File: src/rtl/icache_assoc.sv
// icache_assoc: set-associative instruction cache with multi-word blocks and
// per-set round-robin replacement. Hits are combinational; a miss fills the
// whole block with BLOCK_WORDS sequential word reads. flush invalidates every
// line in one cycle and aborts any fill in progress.
//
// Ports:
//   CLK, nRST             clock (rising edge), async active-low reset
//   imemREN, imemaddr     fetch request and byte address
//   flush                 invalidate all lines, reset all victim pointers
//   ihit, imemload        requested word valid / fetched instruction
//   mem_iREN, mem_iaddr   memory read request / word-aligned address
//   mem_iwait, mem_iload  memory busy / read data
module icache_assoc #(
  parameter int unsigned WAYS        = 2,
  parameter int unsigned SETS        = 8,
  parameter int unsigned BLOCK_WORDS = 2
) (
  input  logic        CLK,
  input  logic        nRST,
  input  logic        imemREN,
  input  logic [31:0] imemaddr,
  input  logic        flush,
  output logic        ihit,
  output logic [31:0] imemload,
  output logic        mem_iREN,
  output logic [31:0] mem_iaddr,
  input  logic        mem_iwait,
  input  logic [31:0] mem_iload
);

  localparam int unsigned WOB = $clog2(BLOCK_WORDS);
  localparam int unsigned CW  = (WOB > 0) ? WOB : 1;
  localparam int unsigned IB  = $clog2(SETS);
  localparam int unsigned PW  = (WAYS > 1) ? $clog2(WAYS) : 1;
  localparam int unsigned TW  = 32 - 2 - WOB - IB;

  typedef enum logic {StIdle, StFill} state_t;

  logic            r_valid [WAYS][SETS];
  logic [TW-1:0]   r_tag   [WAYS][SETS];
  logic [31:0]     r_data  [WAYS][SETS][BLOCK_WORDS];
  logic [PW-1:0]   r_ptr   [SETS];

  state_t          r_state, w_state_next;
  logic [31:0]     r_base;
  logic [PW-1:0]   r_victim;
  logic [CW-1:0]   r_cnt;

  logic [IB-1:0]   w_idx, w_bidx;
  logic [TW-1:0]   w_tag, w_btag;
  logic [CW-1:0]   w_woff;
  logic            w_hit;
  logic [PW-1:0]   w_hway;
  logic            w_miss, w_accept, w_last;

  // Address decode for the lookup and for the latched fill base.
  assign w_idx  = IB'(imemaddr >> (2 + WOB));
  assign w_tag  = TW'(imemaddr >> (2 + WOB + IB));
  assign w_woff = CW'((imemaddr >> 2) & 32'(BLOCK_WORDS - 1));
  assign w_bidx = IB'(r_base >> (2 + WOB));
  assign w_btag = TW'(r_base >> (2 + WOB + IB));

  always_comb begin
    w_hit  = 1'b0;
    w_hway = '0;
    for (int w = 0; w < WAYS; w++) begin
      if (r_valid[w][w_idx] && (r_tag[w][w_idx] == w_tag)) begin
        w_hit  = 1'b1;
        w_hway = PW'(w);
      end
    end
  end

  assign w_miss   = (r_state == StIdle) && imemREN && !w_hit;
  assign w_accept = (r_state == StFill) && !mem_iwait;
  assign w_last   = (r_cnt == CW'(BLOCK_WORDS - 1));

  always_comb begin
    w_state_next = r_state;
    ihit         = 1'b0;
    imemload     = '0;
    mem_iREN     = 1'b0;
    mem_iaddr    = '0;
    unique case (r_state)
      StIdle: begin
        ihit = imemREN && w_hit;
        if (ihit) imemload = r_data[w_hway][w_idx][w_woff];
        if (w_miss) w_state_next = StFill;
      end
      StFill: begin
        mem_iREN  = 1'b1;
        mem_iaddr = r_base + (32'(r_cnt) << 2);
        if (w_accept && w_last) w_state_next = StIdle;
      end
      default: w_state_next = StIdle;
    endcase
    // mem_iREN is left alone here: it drops the cycle after flush.
    if (flush) begin
      w_state_next = StIdle;
      ihit         = 1'b0;
      imemload     = '0;
    end
  end

  always_ff @(posedge CLK, negedge nRST) begin
    if (!nRST) begin
      r_state  <= StIdle;
      r_base   <= '0;
      r_victim <= '0;
      r_cnt    <= '0;
      for (int s = 0; s < SETS; s++) begin
        r_ptr[s] <= '0;
        for (int w = 0; w < WAYS; w++) r_valid[w][s] <= 1'b0;
      end
    end else begin
      r_state <= w_state_next;
      if (flush) begin
        for (int s = 0; s < SETS; s++) begin
          r_ptr[s] <= '0;
          for (int w = 0; w < WAYS; w++) r_valid[w][s] <= 1'b0;
        end
      end else if (w_miss) begin
        // Victim is invalidated up front so an aborted fill leaves no stale line.
        r_base                     <= imemaddr & ~32'(BLOCK_WORDS * 4 - 1);
        r_victim                   <= r_ptr[w_idx];
        r_cnt                      <= '0;
        r_valid[r_ptr[w_idx]][w_idx] <= 1'b0;
      end else if (w_accept) begin
        r_cnt <= w_last ? '0 : r_cnt + 1'b1;
        if (w_last) begin
          r_valid[r_victim][w_bidx] <= 1'b1;
          r_ptr[w_bidx]             <= (WAYS > 1) ? r_ptr[w_bidx] + 1'b1 : '0;
        end
      end
    end
  end

  // Data and tag arrays carry no reset; valid bits guard them.
  always_ff @(posedge CLK) begin
    if (w_accept && !flush) begin
      r_data[r_victim][w_bidx][r_cnt] <= mem_iload;
      if (w_last) r_tag[r_victim][w_bidx] <= w_btag;
    end
  end

endmodule

File: config.mk
export PLATFORM = ihp-sg13g2
export DESIGN_NAME = icache_assoc
export DESIGN_NICKNAME = d
export VERILOG_FILES = /design/src/rtl/icache_assoc.sv
export SDC_FILE = /design/constraint.sdc
export NUM_CORES = 2
export LEC_CHECK = 0
export ABC_AREA = 1
export BUFFER_PORTS_ARGS = -buffer_cell sg13g2_buf_2
export CORE_MARGIN = 20
export CORE_UTILIZATION = 40
export CTS_CLUSTER_SIZE = 5
export DETAILED_ROUTE_END_ITERATION = 10
export GPL_ROUTABILITY_DRIVEN = 1
export SYNTH_ARGS = -nofsm -noshare
export SYNTH_HDL_FRONTEND = slang
export SYNTH_SLANG_ARGS = --single-unit
File: constraint.sdc
create_clock -name CLK -period 3.9 [get_ports CLK]
set_clock_uncertainty 0.2 [all_clocks]
set_input_delay 0.195 -clock CLK [delete_from_list [all_inputs] [get_ports CLK]]
set_output_delay 0.195 -clock CLK [all_outputs]
set_load 0.02 [all_outputs]
## Yosys cells after proc, flatten, opt, wreduce, memory -nomap -nowiden

Memories as Yosys holds them, arrays and structs flattened.
Cells that the tools add are included.
Widths: inputs -> output; s select.

| cells by class | value |
|---|---|
| add/subtract/negate cells | 3 |
| magnitude comparators | 11 |
| eq/ne operators | 3 |
| multiplexer cells | 69 |
| bitwise logic cells | 11 |
| reductions and logical operators | 25 |

Operators with widths:

| operator | count |
|---|---|
| $mux 512 | 1 |
| $mux 32 | 8 |
| $mux 208 | 1 |
| $bmux 64 s3 | 1 |
| $demux 64 s3 | 1 |
| $mux 64 | 3 |
| $bmux 26 s3 | 2 |
| $mux 26 | 5 |
| $demux 26 s3 | 1 |
| $mux 16 | 4 |
| $eq 26x26->1 | 2 |
| $mux 8 | 6 |
| $add 32x3->32 | 1 |
| $demux 32 s1 | 1 |
| $mux 1 | 25 |
| $and 16x16->16 | 1 |
| $demux 8 s1 | 2 |
| $not 16->16 | 1 |
| $or 16x16->16 | 1 |
| $logic_and 1x1->1 | 13 |
| $bmux 1 s3 | 4 |
| $bwmux 8 | 1 |
| $ge 2x2->1 const B | 4 |
| $ge 4x4->1 const B | 2 |
| 14 further kinds | 31 |

| word-level totals | value |
|---|---|
| flip-flop bits (word level) | 56 |
| memory bits (writable) | 1440 |
| output and inout bits | 66 |
| memories kept | 2 |

Memories:

| name | depth | width | read ports | clocked after Yosys merged registers in | wr ports | RTL line | text |
|---|---|---|---|---|---|---|---|
| r_data | 2 | 512 | 1 | 0 | 1 | 41 | `logic [31:0] r_data [WAYS][SETS][BLOCK_WORDS];` |
| r_tag | 2 | 208 | 2 | 0 | 1 | 40 | `logic [TW-1:0] r_tag [WAYS][SETS];` |

## Longest topological paths before layout

An unclocked memory read counts as a cell.

| depth | value |
|---|---|
| depth after elaboration | 17 |
| depth in mapped cells | 27 |

## Worst setup path before layout

Ideal clock, no wire load.

| path | value |
|---|---|
| path type | input -> output |
| start point | in imemaddr[5] |
| end point | out imemload[13] |
| arrival time | 1723 ps |
| setup slack | 1782 ps |
| stages on the path | 21 |
| buffers on the path | 7 |
| cell sequence | buf_16 -> inv_8 -> nand2_2 -> nor2_2 -> buf_8 -> buf_16 -> buf_16 -> nand2_2 -> nand2_2 -> nor2_1 -> nand2_2 -> xnor2_1 -> nand3_1 -> nor3_1 -> nand2_1 -> buf_2 -> buf_4 -> buf_8 -> nand2b_1 -> nand3_1 -> a21oi_1 |

| on the way | value |
|---|---|
| cells in the longest elaborated chain, start to end | 17 |
| elaborated cells between the ends (all ways) | 31 |
| those cells by class | 2 x eq/ne; 24 x mux; 1 x bitwise; 3 x reduce/logical; 1 x memory |

Ends and longest elaborated chain:

| item | RTL line | text |
|---|---|---|
| from (decl) | 21 | `input logic [31:0] imemaddr,` |
| $not 3->4 (not written as such) * | 67, 87 |  |
| $bmux 26 s3 | 67 | `if (r_valid[w][w_idx] && (r_tag[w][w_idx] == w_tag)) begin` |
| $mux 26 (not written as such) (2 in a row) | 67 |  |
| $eq 26x26->1 | 67 |  |
| $logic_and 1x1->1 | 67 |  |
| $mux 1 | 67 |  |
| $mem_v2 2x512 | -- |  |
| $bmux 64 s3 | 87 | `if (ihit) imemload = r_data[w_hway][w_idx][w_woff];` |
| $mux 64 (not written as such) (2 in a row) | 87 |  |
| $mux 32 (not written as such) (3 in a row) | 87 |  |
| $mux 32 * | 87 |  |
| $mux 32 * | 84 | `unique case (r_state)` |
| $mux 32 * | 98 | `if (flush) begin` |
| to (decl) | 24 | `output logic [31:0] imemload,` |

Mark *: on every way between the ends. The rest lies on a longest branch, timed or not. The select of a mux whose other input is x is not followed.

## Worst setup path in the final report

| path | value |
|---|---|
| start point | in imemaddr[3] |
| end point | out imemload[30] |

Same word-level chain as after synthesis.

==> impl_metrics.yaml <==
global_routing:
  grt_max_degree: 17
  grt_pass1_wl_um: 455000
  grt_pass1_vias: 59986
  antenna_found_initial: 2
  grt-ovfl-total: 0
  grtUsageTotal_pct: 10.7
drt:
  detail-route-antenna-nets: 0
  vias_per_cell: 6.08
  avgRoutedWirePerCell_um: 31.0
  wl_metal3_um: 140000
  vias: 60623
  drc: 0
  routed_wl_um: 310000
  wl_metal2_um: 154000
  dr.pass1.iters: 5
  metal4WireLength_um: 15100
  first_iter_violations: 3502
die:
  dieWidth_um: 603
  tap_cells: 0
  rows: 148
  num_io_pins: 135
  die_h_um: 603
  fp.coreArea_um2: 315000
  start_util_pct: 40.3
  dieArea_um2: 363000
cts:
  htree_levels: 6
  clockRootBuffer: "buf_16"
  cts.clk_slew.worst_paths_ns: 0.02
  insertion_delay_ns: 0.45
  cts_tree: "done"
  clkSinkCount: 1496
  cts_buffers: 381
  cts_buffer_depth: 4
place:
  globalplace.congestion: 0.508
  post-place-ws_ns: 0.324
  hpwl_um: 231000
  io_buffers: 130
sta:
  finalHoldViolCount: 0
  fin_crit_ns: 3.60
  tns_ns: 0
  fmax_mhz: 277
  rsz0062_at_grt: "no"
  period_share_pct: 92.4
  setup_ws_ns: 0.296
  setup_viol: 0
  whs_ns: 0.0846
  drv_slew: 0
  worst_pin_slew_ns: 0.688
  drv_fanout: 1
  slew_headroom_pct: 72.6
setup_path:
  end_kind: "output pin"
  crit_type: "in -> out"
  critPathLaunchType: "input port"
  path_max_fanout: 8
  critPathArrivalTime_ns: 3.21
  crit_required_ns: 3.50
logic_synthesis:
  yosysSeqAreaShare_pct: 57.8
  ys_warn_count: 1
  synth-seq-cells: 1496
  yosys_most_used_dff: "dfrbpq_1"
  synthTopCellsByArea: "dfrbpq_1, nand2_1, o21ai_1"
  synth.top_cell.area_share_pct: 57.8
  yosys-top-cells-count: "nand2_1, o21ai_1, dfrbpq_1, buf_1, a22oi_1"
  syn_area_um2: 127000
  yosys.area.top_type: "dfrbpq_1"
  yosysMostFrequentCell: "nand2_1"
  synth_cell_types: 33
  avgSynthCellArea_um2: 16.6
  synthesis.instances: 7655
pwr:
  p_per_area_nw_per_um2: 295
  ir_drop_v: 0.0164
  p_leak_nw: 10800
min_path:
  hold_class: "reg -> reg"
flow_run:
  maxCapViolations: 0
final_layout:
  area_growth_pct: 24.6
  diodes: 0
  nFillCells: 17666
  final_util_pct: 50.2
  drive_gt1_share_pct: 8.21
  fin_nets: 10027
status:
  violations: "fanout limit"
  status: "complete, but fails checks"
[cell type report]
| cell class | instances | area [um2] | area share, % |
|---|---|---|---|
| Clock buffer | 402 | 18200 | 11.5 |
| Clock inverter | 1 | 5.44 | 0.00345 |
| Inverter | 175 | 1010 | 0.638 |
| Multi-Input combinational cell | 5276 | 45000 | 28.5 |
| Sequential cell | 1496 | 73300 | 46.4 |
| Tie cell | 1442 | 10500 | 6.63 |
| Timing Repair Buffer | 1186 | 9880 | 6.26 |
[worst paths after layout]
check                        startpoint  slack, ns  cells after the start            end
max reg2reg                     r_state       1.03                     11  r_data[0][44]
max                         imemaddr[3]       0.30                     21   imemload[30]
min                        r_tag[0][94]       0.08                      2   r_tag[0][94]
min in group asynchronous          nRST       0.26                      2      r_base[9]
max in group asynchronous          nRST       2.47                      5     r_base[28]
min reg2reg                r_tag[0][94]       0.08                      2   r_tag[0][94]
[per-layer routing]
metal   vias up  global-route usage, %  share of wire [%]
Metal5        -                      0              0.060
Metal4       32                  0.275                4.9
Metal1    30080                      -                  -
Metal3     1879                   17.6                 45
Metal2    28632                   25.5                 50
[critical path: stages]
cell,delay (ns)
buf_2,0.14
dlygate4sd3_1,0.46
buf_1,0.20
nand3_1,0.08
nand2_1,0.07
nor2_2,0.07
nand2_1,0.06
nand2b_1,0.15
nand2_1,0.11
nor2_1,0.09
nand2_1,0.07
nor2_1,0.07
nand2_1,0.07
nor2_2,0.23
inv_8,0.10
buf_1,0.23
buf_1,0.22
nand2b_1,0.07
nand2_1,0.06
a21oi_1,0.25
buf_2,0.19
[power by group]
group	total (mW)	internal, mW	switching [mW]
sequential	23.3	22.8	0.490
clock	20.9	14.9	5.96
combinational	2.29	0.745	1.55
[cell usage in the layout, fill, tap and decap left out]
| cell | Yosys | layout |
|---|---|---|
| nand3b_1 | 2 | 2 |
| dfrbpq_1 | 1496 | 1496 |
| nor3_2 | 2 | 2 |
| nand2b_1 | 48 | 48 |
| a21oi_1 | 77 | 77 |
| dlygate4sd3_1 | 0 | 68 |
| nand2_1 | 2447 | 2446 |
| buf_2 | 142 | 176 |
| inv_8 | 3 | 3 |
| inv_1 | 167 | 168 |
| nor2b_2 | 1 | 1 |
| nand3_1 | 173 | 173 |
| nor3_1 | 24 | 24 |
| a21oi_2 | 1 | 1 |
| and2_1 | 5 | 5 |
| buf_4 | 21 | 17 |
| inv_2 | 3 | 3 |
| buf_16 | 25 | 401 |
| nor2b_1 | 31 | 31 |
| a21o_1 | 3 | 3 |
| nor2_1 | 154 | 154 |
| nand4_1 | 98 | 98 |
| buf_1 | 460 | 912 |
| a221oi_1 | 45 | 45 |
| nor2_2 | 99 | 99 |
| o21ai_1 | 1511 | 1511 |
| tielo | 1 | 2 |
| xnor2_1 | 12 | 12 |
| inv_4 | 2 | 2 |
| and4_1 | 38 | 38 |
| nand2_2 | 99 | 100 |
| buf_8 | 58 | 14 |
| a22oi_1 | 406 | 406 |
| tiehi | 1 | 1440 |
[cells by family (layout without fill, tap and decap cells)]
family | Yosys count | in the layout | synth area share, %
xor gates and xnor gates | 12 | 12 | 0.137
DFF | 1496 | 1496 | 57.8
other | 2 | 1442 | 0.0115
buffers and inverters | 881 | 1764 | 6.66
and+or+nand+nor | 3221 | 3221 | 19.9
AOI/OAI and AO/OA | 2043 | 2043 | 15.4
[sequential cells by signal (all words and copies together), names as in the netlist]
register / cells
r_state: 1
r_cnt: 1
r_ptr: 8
r_data: 1024
r_base: 29
r_victim: 1
r_valid: 16
r_tag: 416
[through the flow]
| step | total power, mW | std cells | cell area, um2 |
|---|---|---|---|
| 4_1_cts | 46.4 | 9978 | 158000 |
| 2_1_floorplan | 24.9 | 9095 | 137000 |
| 5_1_grt | 47.5 | 9978 | 158000 |
| 3_5_place_dp | 25.6 | 9507 | 139000 |
| 3_3_place_gp | 25.5 | 9507 | 139000 |
| 6_report | 46.5 | 9978 | 158000 |
[repair_timing]
action / 4_1_cts / 5_1_grt
hold buffers: 68 / 0
endpoints found under the hold margin: 408 / 0
setup endpoints to repair: 0 / 3
gates resized for setup: 0 / 1
setup buffers: 0 / 0
Note: power is estimated with default switching activity, not from simulation.
